$ cat config.mk
export PLATFORM = ihp-sg13g2
export DESIGN_NAME = mdio_responder
export DESIGN_NICKNAME = d
export VERILOG_FILES = /design/src/rtl/mdio_pkg.sv /design/src/rtl/mdio_mdc_edge.sv /design/src/rtl/mdio_responder.sv
export SDC_FILE = /design/constraint.sdc
export NUM_CORES = 1
export LEC_CHECK = 0
export BUFFER_PORTS_ARGS = -buffer_cell sg13g2_buf_2
export CAP_MARGIN = 20
export CORE_MARGIN = 18
export CORE_UTILIZATION = 59
export DETAILED_ROUTE_END_ITERATION = 10
export GPL_ROUTABILITY_DRIVEN = 0
export PLACE_DENSITY = 0.87
export SKIP_LAST_GASP = 1
export SYNTH_ARGS = -nofsm -noshare
export SYNTH_HDL_FRONTEND = slang
export SYNTH_HIERARCHICAL = 1
export SYNTH_SLANG_ARGS = --single-unit
$ cat constraint.sdc
create_clock -name clk -period 3.6 [get_ports clk]
set_input_delay 0.72 -clock clk [delete_from_list [all_inputs] [get_ports clk]]
set_output_delay 0.72 -clock clk [all_outputs]
set_load 0.01 [all_outputs]
$ cat src/rtl/mdio_pkg.sv
// rtl/mdio_pkg.sv - MDIO frame constants, field layout and responder state type
package mdio_pkg;

    localparam logic [1:0] ST_CODE  = 2'b01;
    localparam logic [1:0] OP_READ  = 2'b10;
    localparam logic [1:0] OP_WRITE = 2'b01;
    localparam logic [1:0] TA_WRITE = 2'b10;

    localparam int FRAME_BITS = 32;
    localparam int OP_W       = 2;
    localparam int PHYAD_W    = 5;
    localparam int REGAD_W    = 5;
    localparam int DATA_W     = 16;
    localparam int HDR_W      = OP_W + PHYAD_W + REGAD_W;

    // Header shift register layout after the last REGAD bit has been shifted in
    localparam int OP_LSB    = PHYAD_W + REGAD_W;
    localparam int PHYAD_LSB = REGAD_W;

    // Bit indices (k) that close each frame field
    localparam logic [4:0] K_ST_LAST  = 5'd1;
    localparam logic [4:0] K_HDR_LAST = 5'd13;
    localparam logic [4:0] K_TA_LAST  = 5'd15;
    localparam logic [4:0] K_LAST     = 5'(FRAME_BITS - 1);

    typedef enum logic [2:0] {
        S_IDLE,
        S_HDR,
        S_TA,
        S_RD_DATA,
        S_WR_DATA,
        S_SKIP
    } state_t;

    function automatic logic op_valid(input logic [1:0] op);
        return (op == OP_READ) || (op == OP_WRITE);
    endfunction

endpackage

$ cat src/rtl/mdio_mdc_edge.sv
// rtl/mdio_mdc_edge.sv - registers MDC in the clk domain and flags its rising/falling edges
module mdio_mdc_edge (
    input  logic clk,
    input  logic reset,
    input  logic mdc,
    output logic mdc_rise,
    output logic mdc_fall
);

    logic mdc_q;

    always_ff @(posedge clk or negedge reset) begin
        if (!reset) begin
            mdc_q <= 1'b0;
        end else begin
            mdc_q <= mdc;
        end
    end

    assign mdc_rise = mdc & ~mdc_q;
    assign mdc_fall = ~mdc & mdc_q;

endmodule

$ cat src/rtl/mdio_responder.sv
// rtl/mdio_responder.sv - PHY-side MDIO frame decoder driving a strobed register bank
module mdio_responder
    import mdio_pkg::*;
#(
    parameter logic [4:0] PHY_ADDR = 5'd1,
    parameter int          REG_AW   = 5
) (
    input  logic              clk,
    input  logic              reset,
    input  logic              mdc,
    input  logic              mdio_in,
    output logic              mdio_out,
    output logic              mdio_oe,
    output logic [REG_AW-1:0] reg_addr,
    output logic [15:0]       reg_wdata,
    output logic              reg_wr,
    output logic              reg_rd,
    input  logic [15:0]       reg_rdata,
    output logic              busy,
    output logic              frame_err
);

    logic mdc_rise;
    logic mdc_fall;

    mdio_mdc_edge u_mdc_edge (
        .clk      (clk),
        .reset    (reset),
        .mdc      (mdc),
        .mdc_rise (mdc_rise),
        .mdc_fall (mdc_fall)
    );

    state_t              state;
    logic [4:0]          bit_cnt;
    logic [HDR_W-1:0]    hdr_sr;
    logic [DATA_W-1:0]   in_sr;
    logic [DATA_W-1:0]   out_sr;
    logic                is_rd;
    logic                rd_pend;

    logic [4:0]          k_next;
    logic [HDR_W-1:0]    hdr_next;
    logic [DATA_W-1:0]   in_next;
    logic [1:0]          op_next;
    logic [PHYAD_W-1:0]  phy_next;

    // bit_cnt holds the index of the last sampled bit; k_next is the index of the one being sampled
    assign k_next   = bit_cnt + 5'd1;
    assign hdr_next = {hdr_sr[HDR_W-2:0], mdio_in};
    assign in_next  = {in_sr[DATA_W-2:0], mdio_in};
    assign op_next  = hdr_next[OP_LSB +: OP_W];
    assign phy_next = hdr_next[PHYAD_LSB +: PHYAD_W];

    always_ff @(posedge clk or negedge reset) begin
        if (!reset) begin
            state     <= S_IDLE;
            bit_cnt   <= 5'd0;
            hdr_sr    <= '0;
            in_sr     <= '0;
            out_sr    <= '0;
            is_rd     <= 1'b0;
            rd_pend   <= 1'b0;
            mdio_out  <= 1'b0;
            mdio_oe   <= 1'b0;
            reg_addr  <= '0;
            reg_wdata <= '0;
            reg_wr    <= 1'b0;
            reg_rd    <= 1'b0;
            busy      <= 1'b0;
            frame_err <= 1'b0;
        end else begin
            reg_wr    <= 1'b0;
            reg_rd    <= 1'b0;
            frame_err <= 1'b0;
            rd_pend   <= reg_rd;
            if (rd_pend) begin
                out_sr <= reg_rdata;
            end

            case (state)
                S_IDLE: begin
                    if (mdc_rise && !mdio_in) begin
                        state   <= S_HDR;
                        busy    <= 1'b1;
                        bit_cnt <= 5'd0;
                    end
                end

                S_HDR: begin
                    if (mdc_rise) begin
                        bit_cnt <= k_next;
                        hdr_sr  <= hdr_next;
                        if (k_next == K_ST_LAST && !mdio_in) begin
                            frame_err <= 1'b1;
                            busy      <= 1'b0;
                            state     <= S_IDLE;
                        end else if (k_next == K_HDR_LAST) begin
                            if (!op_valid(op_next)) begin
                                frame_err <= 1'b1;
                                state     <= S_SKIP;
                            end else if (phy_next != PHY_ADDR) begin
                                state <= S_SKIP;
                            end else begin
                                reg_addr <= hdr_next[REG_AW-1:0];
                                is_rd    <= (op_next == OP_READ);
                                reg_rd   <= (op_next == OP_READ);
                                state    <= S_TA;
                            end
                        end
                    end
                end

                S_TA: begin
                    if (mdc_rise) begin
                        bit_cnt <= k_next;
                        in_sr   <= in_next;
                        if (k_next == K_TA_LAST) begin
                            if (is_rd) begin
                                state <= S_RD_DATA;
                            end else if ({in_sr[0], mdio_in} != TA_WRITE) begin
                                frame_err <= 1'b1;
                                state     <= S_SKIP;
                            end else begin
                                state <= S_WR_DATA;
                            end
                        end
                    end
                end

                S_RD_DATA: begin
                    if (mdc_rise && bit_cnt != K_LAST) begin
                        bit_cnt <= k_next;
                    end
                    // The controller samples on MDC rise, so each bit is launched on the preceding fall
                    if (mdc_fall) begin
                        if (bit_cnt == K_LAST) begin
                            mdio_oe  <= 1'b0;
                            mdio_out <= 1'b0;
                            busy     <= 1'b0;
                            state    <= S_IDLE;
                        end else begin
                            mdio_oe  <= 1'b1;
                            mdio_out <= out_sr[DATA_W-1];
                            out_sr   <= {out_sr[DATA_W-2:0], 1'b0};
                        end
                    end
                end

                S_WR_DATA: begin
                    if (mdc_rise) begin
                        bit_cnt <= k_next;
                        in_sr   <= in_next;
                        if (k_next == K_LAST) begin
                            reg_wdata <= in_next;
                            reg_wr    <= 1'b1;
                            busy      <= 1'b0;
                            state     <= S_IDLE;
                        end
                    end
                end

                S_SKIP: begin
                    if (mdc_rise) begin
                        bit_cnt <= k_next;
                        if (k_next == K_LAST) begin
                            busy  <= 1'b0;
                            state <= S_IDLE;
                        end
                    end
                end

                default: begin
                    state <= S_IDLE;
                    busy  <= 1'b0;
                end
            endcase
        end
    end

endmodule

**Yosys cells after proc, flatten, opt, wreduce, memory -nomap -nowiden**

Index checks and enable logic that the tools add are counted.

- RAM bits: 0
- Memories kept: 0
- Word-level logic and storage cells: 120
- Input port bits: 20
- Register bits after elaboration: 80
- Bits in latches: 0
- Bits in read-only memories: 0

- Equal/unequal tests: 27
- Reductions and logical operators: 18
- Multiply operators: 0
- Magnitude comparators: 0
- Add/sub/neg operators: 1
- Mux-type cells: 51
- Div/mod/pow operators: 0
- Bitwise gates (word level): 7
- Shift operators: 0

Operators with widths:

| cell | count |
|---|---|
| 2-to-1 mux 16 bit | 4 |
| 2-to-1 mux 3 bit | 13 |
| 2-to-1 mux 1 bit | 27 |
| != test 2 bit, second input constant | 9 |
| 2-to-1 mux 5 bit | 3 |
| one-hot mux 3 bit (5 select lines) | 1 |
| one-hot mux 5 bit (3 select lines) | 1 |
| equality test 5 x 4 -> 1 bit, second input constant | 2 |
| equality test 5 bit, second input constant | 2 |
| AND reduction 9 bit | 1 |
| AND reduction 8 bit | 1 |
| equality test 3 x 2 -> 1 bit, second input constant | 2 |
| equality test 3 bit, second input constant | 2 |
| != test 2 x 1 -> 1 bit, second input constant | 3 |
| AND reduction 2 bit | 3 |
| AND reduction 6 bit | 1 |
| adder 5 x 1 -> 5 bit, second input constant | 1 |
| equality test 5 x 1 -> 1 bit, second input constant | 1 |
| != test 5 x 1 -> 1 bit, second input constant | 1 |
| != test 5 bit, second input constant | 1 |
| NOT 1 bit | 5 |
| one-hot mux 1 bit (5 select lines) | 1 |
| AND reduction 4 bit | 1 |
| OR reduction 2 bit | 2 |
| other kinds (13) | 16 |

**Depth between registers and ports, before layout**

Gate-level depths: netlist of run 1.

- Word-level depth: 7
- Mapped depth: 8
- Mapped depth without buffers: 6

**Hierarchy**

Netlist of run 1, hierarchy kept.

Modules (own cells, without submodules):

| module | cells each | seq. area each (µm²) | area an instance (µm²) | times used |
|---|---|---|---|---|
| mdio_responder | 307 | 3870.1 | 6457.3 | 1 |
| mdio_mdc_edge | 3 | 49.0 | 67.1 | 1 |

**Least setup slack after synthesis of run 1**

OpenSTA, ideal clock, no wires.

- Path kind: input-to-reg
- From: input mdc
- To: register reg_wdata[10]
- Data arrival time: 1.810 ns
- Required time: 3.478 ns
- Path buffers: 1
- Setup slack: 1.668 ns
- Cell stages on the path: 6
- Setup time: 0.122 ns
- Cell sequence: nor2b_1 > and3_1 > nand4_1 > nor3_2 > buf_8 > mux2_1

- Word-level cells in the longest chain between the ends: 2

Ends and longest elaborated chain:

| what | line | source |
|---|---|---|
| from (decl) | mdio_responder.sv:10 | `input logic mdc,` |
| bitwise AND 1 bit | mdio_mdc_edge.sv:20 | `assign mdc_rise = mdc & ~mdc_q;` |
| AND reduction 3 bit (no line) | n/a |  |
| to (signal assigned) | mdio_responder.sv:155 | `reg_wdata <= in_next;` |
| to (decl) | mdio_responder.sv:15 | `output logic [15:0] reg_wdata,` |

Every way passes these cells.
A chain may end at the register's enable or synchronous reset.

**Final worst setup path of run 1**

- From: input mdc
- To: register in_sr[8]

- Word-level cells in the longest chain between the ends: 2

Ends and longest elaborated chain:

| what | line | source |
|---|---|---|
| bitwise AND 1 bit | mdio_mdc_edge.sv:20 |  |
| via mdc_rise | mdio_responder.sv:23 | `logic mdc_rise;` |
| AND reduction 2 bit (no line) | n/a |  |
| to (signal assigned) | mdio_responder.sv:117 | `in_sr <= in_next;` |
| to (signal assigned) | mdio_responder.sv:153 | `in_sr <= in_next;` |
| to (decl) | mdio_responder.sv:37 | `logic [DATA_W-1:0] in_sr;` |

The timed path passes the listed nets, and every way through them passes these cells.

==> impl_metrics.py, run 1 <==
metrics = {
    "placement": {
        "dp_hpwl_mm": 7.45,
        "placed_area_um2": 6970,
        "port_buffers": 46,
    },
    "detailed_routing": {
        "metal4WireLength_um": 268,
        "vias": 2498,
        "wl_per_cell_um": 25.7,
        "first_pass_iters": 4,
        "wl_metal3_mm": 3.98,
        "wirelength_mm": 9.96,
        "antenna_left": 0,
        "wl_metal2_mm": 5.71,
        "drc_errors": 0,
        "avgViaCountPerCell": 6.45,
        "drt_iter0_markers": 202,
    },
    "setup_path": {
        "crit_path_end_kind": "register",
        "cp-start-kind": "input pin",
        "critical_path_depth": 6,
        "crit_buf_inv": 3,
        "cp_top_family": "simple AND/OR/NAND/NOR gates",
        "cpPeakStageDelay_ns": 0.33,
        "reg2reg_slack_ns": 2.06,
        "worstSetupPathType": "in2reg",
        "cp_slowest_cell": "nor3_2",
        "cp_cell_sequence": "buf_2 -> nor2b_1 -> inv_1 -> nor3_2 -> buf_1 -> mux2_1",
        "cp.arrival_ns": 2.06,
        "crit_fanout": 8,
        "required_ns": 3.81,
        "rr_worst_depth": 5,
        "r2r_start": "u_mdc_edge/mdc_q",
        "r2r-end": "in_sr[8]",
    },
    "yosys": {
        "syn_area_per_cell_um2": 21.0,
        "ys_types": 29,
        "yosysSeqAreaShare_pct": 60.1,
        "synth_seq_cells": 80,
        "synthesis.area_um2": 6520,
        "yosysWarningCount": 4,
        "syn_inst": 310,
        "syn_nets": 330,
    },
    "die": {
        "io_pins": 47,
        "tap_cells": 0,
        "die_y_um": 141,
        "core_area_um2": 10700,
        "dieArea_um2": 19900,
        "initial_core_util_pct": 61.1,
        "die_x_um": 141,
        "core.rowCount": 27,
    },
    "sta": {
        "finalHoldViolations": 0,
        "finalSetupViolCount": 0,
        "fanout_violations": 1,
        "finalCritPeriodShare_pct": 51.5,
        "timing.final.crit_period_ns": 1.86,
        "max_freq_mhz": 539,
        "fin_setup_tns_ns": 0,
        "slew_violations": 0,
        "fin_skew_ns": 0.00309,
        "slew-limit-headroom_pct": 82.9,
        "worst_slew_pin_slew_ns": 0.430,
        "rsz0062_at_grt": "false",
    },
    "clock_tree": {
        "clockBufferDepth": 2,
        "path_clk_slew_ns": 0.03,
        "post-cts-setup-buffers": 0,
        "cts-root-buf": "buf_4",
        "clock_latency_ns": 0.33,
        "cts_sinks": 80,
        "cts_buffers": 17,
        "htreeDepth": 4,
        "cts_resized": 0,
        "hold_buffers": 0,
        "tritoncts": "done",
    },
    "min_path": {
        "min_from": "reg_rd",
        "holdPathStages": 0,
        "hold_path_class": "reg2reg",
        "hold_path_end": "rd_pend",
    },
    "grt": {
        "antenna_found_initial": 0,
        "grt_remaining_overflow": 0,
        "grt_start_max_net_pins": 17,
        "grt_pass1_wl_mm": 16.0,
        "grt_pass1_vias": 2504,
        "grtUsageTotal_pct": 7.17,
    },
    "finish": {
        "final_cell_mix": "dfrbpq_1, mux2_1, buf_2, a21oi_1, buf_1",
        "final_common_cell": "dfrbpq_1",
        "postLayoutCellArea_um2": 7360,
        "drive_above_1_share_pct": 17.6,
        "fin_nets": 409,
        "area_growth_pct": 12.9,
        "antenna_cells": 0,
    },
    "run_status": {
        "status": "complete, but fails checks",
        "failed_checks": "fanout limit",
    },
    "flow_run": {
        "maxCapViolations": 0,
    },
    "pwr": {
        "power.leakage_uw": 0.258,
        "max-vdd-ir-drop_mv": 3.00,
        "power_density_nw_per_um2": 310,
    },
}
## cell families after synthesis
kind of cell / share of synthesized area (%)
muxes: 14.2
DFF: 60.1
AOI/OAI and AO/OA: 7.31
buffers and inverters: 3.42
and+or+nand+nor: 14.6
xor gates and xnor gates: 0.445
## layout make-up
| cell class | instances | area [um^2] |
|---|---|---|
| Clock buffer | 17 | 392 |
| Sequential cell | 80 | 3920 |
| Timing Repair Buffer | 78 | 650 |
| Inverter | 4 | 21.8 |
| Fill cell | 462 | 3310 |
| Multi-Input combinational cell | 208 | 2380 |
## metal layers
layer,vias up,global-route usage [%],share of wire (%)
Metal5,-,0,0
Metal4,0,0,2.7
Metal3,71,10.3,40
Metal2,1119,19.4,57
Metal1,1308,-,-
## state kept, by name, indices dropped and copies added (netlist names), 3 cells and up
name	count
bit_cnt	5
hdr_sr	11
reg_addr	5
out_sr	16
state	3
in_sr	15
reg_wdata	16
## per-stage QoR
| stage | power, uW | utilization, % | setup WS [ns] | cells | hold WS [ns] |
|---|---|---|---|---|---|
| after floorplan | 1670 | - | 1.67 | 310 | 0.217 |
| final | 2280 | 69.0 | 1.74 | 387 | 0.240 |
| after detailed placement | 1750 | 65.3 | 1.40 | 370 | 0.236 |
| after global placement | 1730 | 65.3 | 1.51 | 370 | 0.232 |
| after global routing | 2360 | 69.0 | 1.63 | 387 | 0.255 |
| after CTS | 2290 | 69.0 | 1.74 | 387 | 0.245 |
## synthesized netlist by cell type (all sizes together)
cell type | instances | share of area, %
dfrbpq | 80 | 60
mux2 | 51 | 14
a21oi | 35 | 4.9
nor2b | 24 | 3.4
nand2 | 19 | 2.1
buf | 18 | 3.1
nor2 | 18 | 2.0
nand3 | 10 | 1.4
nor3 | 10 | 1.6
o21ai | 10 | 1.4
a22oi | 4 | 0.67
and2 | 4 | 0.56
inv | 4 | 0.33
nand3b | 4 | 0.78
nor4 | 4 | 0.83
nand2b | 3 | 0.42
nand4 | 3 | 0.50
a21o | 2 | 0.39
or2 | 2 | 0.28
and3 | 1 | 0.19
and4 | 1 | 0.22
or4 | 1 | 0.22
xnor2 | 1 | 0.22
xor2 | 1 | 0.22
## where the power goes
group          internal [uW]  switching [uW]
Combinational            152             165
Clock                    334             207
Sequential              1360            60.6
## worst max path at each step
| stage | slack [ns] | start | endpoint |
|---|---|---|---|
| floorplan | 1.67 | mdc | reg_wdata[10] |
| global placement | 1.51 | mdc | in_sr[7] |
| detailed placement | 1.40 | mdc | in_sr[8] |
| CTS | 1.74 | mdc | in_sr[8] |
| global route | 1.63 | mdc | in_sr[8] |
| finish | 1.74 | mdc | in_sr[8] |
(Power assumes the default switching activity.)
==> inputs of run 2 (changes only) <==
--- a/config.mk
+++ b/config.mk
@@ -5,13 +5,14 @@
 export SDC_FILE = /design/constraint.sdc
 export NUM_CORES = 1
 export LEC_CHECK = 0
+export ABC_AREA = 1
 export BUFFER_PORTS_ARGS = -buffer_cell sg13g2_buf_2
 export CAP_MARGIN = 20
 export CORE_MARGIN = 18
-export CORE_UTILIZATION = 59
+export CORE_UTILIZATION = 52
 export DETAILED_ROUTE_END_ITERATION = 10
 export GPL_ROUTABILITY_DRIVEN = 0
-export PLACE_DENSITY = 0.87
+export PLACE_DENSITY = 0.81
 export SKIP_LAST_GASP = 1
 export SYNTH_ARGS = -nofsm -noshare
 export SYNTH_HDL_FRONTEND = slang
==> constraint.sdc (replaced) <==
create_clock -name clk -period 1.5 [get_ports clk]
set_input_delay 0.3 -clock clk [delete_from_list [all_inputs] [get_ports clk]]
set_output_delay 0.3 -clock clk [all_outputs]
set_load 0.01 [all_outputs]
==> run 2 against run 1 <==
Net effect:
- the run still ends with fanout limit unresolved
- clock-buffer cell count unchanged
- synthesized cell count up 31%
- core utilization down 5.6 points
- non-clock buffer count up 29
- clock skew up 0.0013 ns
- clock power up 140%
- largest cell class unchanged
==> impl_metrics.py, run 2 <==
metrics = {
    "grt": {
        "grt_pass1_vias": 2961,
        "grt_remaining_overflow": 0,
        "grtUsageTotal_pct": 7.24,
        "antenna_found_initial": 0,
        "grt_start_max_net_pins": 17,
        "grt_pass1_wl_mm": 18.2,
    },
    "detailed_routing": {
        "drt_iter0_markers": 220,
        "avgViaCountPerCell": 5.93,
        "antenna_left": 0,
        "wl_per_cell_um": 22.1,
        "first_pass_iters": 4,
        "wirelength_mm": 11.3,
        "vias": 3048,
        "drc_errors": 0,
    },
    "die": {
        "die_y_um": 149,
        "core.rowCount": 29,
        "io_pins": 47,
        "tap_cells": 0,
        "die_x_um": 149,
        "core_area_um2": 12300,
        "dieArea_um2": 22200,
        "initial_core_util_pct": 53.8,
    },
    "yosys": {
        "syn_nets": 426,
        "yosysTopAreaCellShare_pct": 59.2,
        "ys_top_cells_by_count": "dfrbpq_1, nand2_1, nand3_1",
        "syn_inst": 406,
        "synth_seq_cells": 80,
        "syn_area_per_cell_um2": 16.3,
        "yosysWarningCount": 4,
        "yosysSeqAreaShare_pct": 59.2,
        "synthMostInstantiatedCell": "dfrbpq_1",
        "synthesis.area_um2": 6620,
        "ys_top_cells_by_area": "dfrbpq_1, nand2_1, nand3_1",
        "ys_types": 26,
        "synth_largest_area_cell": "dfrbpq_1",
        "ys.flop_type": "dfrbpq_1",
    },
    "min_path": {
        "min_from": "mdc",
        "holdPathStages": 1,
        "hold_path_class": "in2reg",
        "hold_path_end": "u_mdc_edge/mdc_q",
    },
    "clock_tree": {
        "cts_sinks": 80,
        "tritoncts": "done",
        "clockBufferDepth": 2,
        "cts-root-buf": "buf_4",
        "path_clk_slew_ns": 0.03,
        "cts_buffers": 17,
        "clock_latency_ns": 0.33,
        "htreeDepth": 4,
    },
    "sta": {
        "fin_skew_ns": 0.00439,
        "finalSetupViolCount": 0,
        "finalCritPeriodShare_pct": 92.0,
        "slew_violations": 0,
        "fanout_violations": 1,
        "timing.final.crit_period_ns": 1.38,
        "finalHoldViolations": 0,
        "worst_slew_pin_slew_ns": 0.274,
        "slew-limit-headroom_pct": 89.1,
        "max_freq_mhz": 724,
    },
    "setup_path": {
        "crit_path_frequent_cell": "buf_1",
        "r2r_start": "bit_cnt[0]",
        "cp_top_family": "buffers and inverters",
        "cp_slowest_cell": "dfrbpq_1",
        "cp-start-kind": "register",
        "rr_worst_depth": 15,
        "cpPeakStageDelay_ns": 0.21,
        "r2r-end": "bit_cnt[3]",
        "crit_path_end_kind": "register",
        "reg2reg_slack_ns": 0.12,
        "crit_fanout": 4,
        "cp.arrival_ns": 1.58,
        "critical_path_depth": 15,
        "worstSetupPathType": "reg2reg",
        "required_ns": 1.70,
        "crit_buf_inv": 11,
        "cp_cell_sequence": "nand2_2 -> nor2b_2 -> buf_1 -> buf_1 -> buf_1 -> buf_1 -> buf_1 -> buf_1 -> buf_1 -> buf_1 -> buf_1 -> buf_1 -> buf_1 -> nand2_1 -> a22oi_1",
    },
    "finish": {
        "final_cell_mix": "dfrbpq_1, nand2_1, nand3_1, buf_1, buf_2",
        "fin_nets": 536,
        "antenna_cells": 0,
        "drive_above_1_share_pct": 17.9,
        "area_growth_pct": 17.7,
        "postLayoutCellArea_um2": 7800,
        "largestRegisters": "out_sr x16, reg_wdata x16, in_sr x15",
        "finish.utilization_pct": 63.3,
        "final_common_cell": "dfrbpq_1",
    },
    "flow_run": {
        "maxCapViolations": 0,
    },
    "pwr": {
        "switching_share_pct": 21.0,
        "max-vdd-ir-drop_mv": 9.75,
        "seq_power_share_pct": 62.8,
        "p_sw_uw": 1220,
        "internal_power_uw": 4570,
        "power_density_nw_per_um2": 743,
        "p_comb_share_pct": 14.4,
        "pwr-share-clk_pct": 22.8,
        "power.leakage_uw": 0.329,
    },
    "run_status": {
        "failed_checks": "fanout limit",
        "status": "complete, but fails checks",
    },
    "placement": {
        "port_buffers": 46,
        "dp_hpwl_mm": 8.55,
        "placed_area_um2": 7260,
    },
}
run 2: layout make-up:
class,count,area [um^2]
inverter,46,254
multi-input combinational,264,2330
clock buffer,17,392
sequential,80,3920
fill,609,4520
timing repair buffer,107,896
run 2: cell families (layout without fill, tap and decap cells):
logic type | after synthesis | count (layout) | synth area share (%)
AND/OR/NAND/NOR | 198 | 198 | 25.0
buffers and inverters | 62 | 170 | 5.84
XOR/XNOR | 2 | 2 | 0.438
multiplexers | 5 | 5 | 1.37
AO/OA/AOI/OAI | 59 | 59 | 8.16
flip-flops | 80 | 80 | 59.2
run 2: power groups by stage:
| stage | clock network, uW | logic (uW) | registers (uW) |
|---|---|---|---|
| finish | 1320 | 833 | 3640 |
| global route | 1440 | 938 | 3670 |
| CTS | 1350 | 813 | 3630 |
| detailed placement | 0 | 794 | 3660 |
| global placement | 0 | 761 | 3640 |
| floorplan | 0 | 561 | 3610 |
run 2: stage by stage:
step | total power, uW | cells | TNS (ns) | setup slack [ns] | hold slack, ns
finish | 5790 | 514 | 0 | 0.120 | 0.0786
CTS | 5800 | 497 | 0 | 0.105 | 0.0680
global route | 6040 | 514 | -0.000482 | -0.000482 | 0.0441
floorplan | 4170 | 406 | 0 | 0.274 | 0.217
detailed placement | 4450 | 480 | 0 | 0.0840 | 0.205
global placement | 4400 | 480 | 0 | 0.129 | 0.197
run 2: worst max-delay path by stage:
stage,start,endpoint,slack [ns]
2_1_floorplan,mdc,state[0],0.27
5_1_grt,bit_cnt[0],bit_cnt[3],-0.0005
3_3_place_gp,mdc,in_sr[6],0.13
6_report,bit_cnt[0],bit_cnt[3],0.12
3_5_place_dp,mdc,in_sr[6],0.08
4_1_cts,bit_cnt[1],reg_addr[3],0.11
run 2: what timing repair did:
| item | 4_1_cts | 5_1_grt |
|---|---|---|
| setup endpoints to repair | 0 | 15 |
| setup buffers | 0 | 17 |
| hold buffers | 0 | 0 |
| resized for setup | 0 | 7 |
run 2: worst reg2reg max path: stages (launching register included):
cell and delay, ns:
dfrbpq_1 0.21, nand2_2 0.08, nor2b_2 0.10, buf_1 0.09, buf_1 0.06, buf_1 0.07, buf_1 0.07, buf_1 0.06
buf_1 0.07, buf_1 0.07, buf_1 0.07, buf_1 0.06, buf_1 0.06, buf_1 0.06, nand2_1 0.05, a22oi_1 0.06
run 2: metal layers:
layer | part of all wire (%) | routed length, um | vias to the layer above | global-route usage (%)
Metal4 | 5.3 | 599 | 0 | 0.126
Metal2 | 55 | 6180 | 1341 | 19.8
Metal3 | 40 | 4560 | 91 | 10.2
Metal5 | 0 | 0 | - | 0
Metal1 | - | - | 1616 | -
==> inputs of run 3 (changes only) <==
--- a/config.mk
+++ b/config.mk
@@ -5,15 +5,15 @@
 export SDC_FILE = /design/constraint.sdc
 export NUM_CORES = 1
 export LEC_CHECK = 0
-export ABC_AREA = 1
 export BUFFER_PORTS_ARGS = -buffer_cell sg13g2_buf_2
-export CAP_MARGIN = 20
+export CAP_MARGIN = 30
 export CORE_MARGIN = 18
 export CORE_UTILIZATION = 52
 export DETAILED_ROUTE_END_ITERATION = 10
 export GPL_ROUTABILITY_DRIVEN = 0
 export PLACE_DENSITY = 0.81
 export SKIP_LAST_GASP = 1
+export SLEW_MARGIN = 5
 export SYNTH_ARGS = -nofsm -noshare
 export SYNTH_HDL_FRONTEND = slang
 export SYNTH_HIERARCHICAL = 1
==> run 3 against run 2 <==
Net effect:
- total power fell by 4.8%
- final cell count shrank 23%
- clock power about the same
- clock skew rose by 0.0021 ns
- via count fell by 19%
- largest power group unchanged
- non-clock buffer count down 19
- flip-flop and latch count is the same
- design area shrank 4.5%
- clock-buffer cell count unchanged
- worst hold slack worse by 0.0068 ns
- core utilization decreased by 2.3 points
- combinational power is 10% lower
- the run still ends with fanout limit unresolved
==> impl_metrics.py, run 3 (synthesis gave the netlist of run 1 again) <==
metrics = {
    "pwr": {
        "finalPower_uw": 5510,
        "power.leakage_uw": 0.347,
        "power_density_nw_per_um2": 740,
        "max-vdd-ir-drop_mv": 9.46,
    },
    "setup_path": {
        "cp.arrival_ns": 1.58,
        "worstSetupPathType": "reg2reg",
        "cp-start-kind": "register",
        "r2r_start": "bit_cnt[1]",
        "r2r-end": "reg_wdata[5]",
        "rr_worst_depth": 5,
        "reg2reg_slack_ns": 0.13,
        "crit_path_end_kind": "register",
        "required_ns": 1.71,
        "crit_fanout": 8,
    },
    "detailed_routing": {
        "avgViaCountPerCell": 6.24,
        "drc_errors": 0,
        "wl_per_cell_um": 25.9,
        "drt_iter0_markers": 129,
        "antenna_left": 0,
        "first_pass_iters": 4,
        "wirelength_mm": 10.3,
        "vias": 2476,
    },
    "run_status": {
        "status": "complete, but fails checks",
        "failed_checks": "fanout limit",
    },
    "clock_tree": {
        "cts-root-buf": "buf_4",
        "path_clk_slew_ns": 0.03,
        "cts_sinks": 80,
        "tritoncts": "done",
        "hold_buffers": 0,
        "cts_resized": 0,
        "clockBufferDepth": 2,
        "post-cts-setup-buffers": 0,
        "clock_latency_ns": 0.34,
        "cts_buffers": 17,
        "htreeDepth": 4,
    },
    "sta": {
        "fanout_violations": 1,
        "slew_violations": 0,
        "fin_hold_ws_ns": 0.0718,
        "fin_setup_tns_ns": 0,
        "rsz0062_at_grt": "false",
        "finalCritPeriodShare_pct": 91.6,
        "slew-limit-headroom_pct": 88.8,
        "setup_ws_ns": 0.126,
        "timing.final.crit_period_ns": 1.37,
        "finalHoldViolations": 0,
        "max_freq_mhz": 728,
        "worst_slew_pin_slew_ns": 0.282,
        "finalSetupViolCount": 0,
        "fin_skew_ns": 0.00649,
    },
    "finish": {
        "area_growth_pct": 14.2,
        "finish.utilization_pct": 61.0,
        "fin_nets": 419,
        "largestRegisters": "out_sr x16, reg_wdata x16, in_sr x15",
        "final_common_cell": "dfrbpq_1",
        "antenna_cells": 0,
        "final_cell_mix": "dfrbpq_1, mux2_1, buf_2, buf_1, a21oi_1",
        "drive_above_1_share_pct": 18.4,
        "fillerInstances": 590,
    },
    "die": {
        "die_x_um": 148,
        "io_pins": 47,
        "die_y_um": 148,
        "dieArea_um2": 21900,
        "tap_cells": 0,
        "initial_core_util_pct": 53.4,
        "core.rowCount": 29,
        "core_area_um2": 12200,
    },
    "min_path": {
        "holdPathStages": 1,
        "min_from": "mdc",
        "hold_path_end": "u_mdc_edge/mdc_q",
        "hold_path_class": "in2reg",
    },
    "grt": {
        "grt_remaining_overflow": 0,
        "grt_start_max_net_pins": 17,
        "grt_pass1_vias": 2561,
        "antenna_found_initial": 0,
        "grtUsageTotal_pct": 6.74,
        "grt_pass1_wl_mm": 16.4,
    },
    "placement": {
        "port_buffers": 46,
        "dp_hpwl_mm": 7.74,
        "dp_slack_ns": -0.0410,
    },
    "flow_run": {
        "maxCapViolations": 0,
    },
}
[run 3: cell types whose count changed in the layout (fill, tap and decap cells not counted), moves of 19 or more]
cell,delta
inv_1,-40
mux2_1,+46
nand2_1,-53
nand3_1,-50
nor2b_1,+19
o21ai_1,-24
[run 3: power by group]
part / switching (uW) / total (uW) / internal [uW]
clock network: 520 / 1320 / 803
logic: 373 / 748 / 375
registers: 171 / 3440 / 3270
total: 1060 / 5510 / 4450
[run 3: cell type report]
type	count	area, um^2	area share [%]
clock buffer	17	392	5.26
sequential	80	3920	52.6
multi-input combinational	208	2390	32.0
inverter	4	21.8	0.292
timing repair buffer	88	729	9.79
[run 3: layer usage]
metal / vias up / global-route usage [%] / wire length (um)
Metal5: - / 0 / 0
Metal4: 0 / 0 / 195
Metal3: 51 / 9.84 / 4180
Metal2: 1101 / 18.1 / 5910
Metal1: 1324 / - / -
[run 3: how the worst max path moves through the flow]
stage / slack [ns] / to / startpoint
final: 0.13 / reg_wdata[5] / bit_cnt[1]
after CTS: 0.15 / reg_wdata[5] / bit_cnt[1]
after global routing: 0.05 / reg_wdata[5] / bit_cnt[1]
after detailed placement: -0.04 / reg_wdata[5] / mdc
after global placement: 0.008 / reg_wdata[2] / mdc
after floorplan: 0.04 / reg_wdata[10] / mdc
[run 3: metrics by stage]
step	cell area, um^2	cells
floorplan	6530	310
global placement	7060	380
detailed placement	7060	380
CTS	7450	397
global route	7450	397
finish	7450	397
[run 3: critical path: stages (launching register included)]
cell,delay [ns]
dfrbpq_1,0.25
nor2b_2,0.18
nand4_1,0.22
nor3_2,0.20
buf_1,0.20
mux2_1,0.21
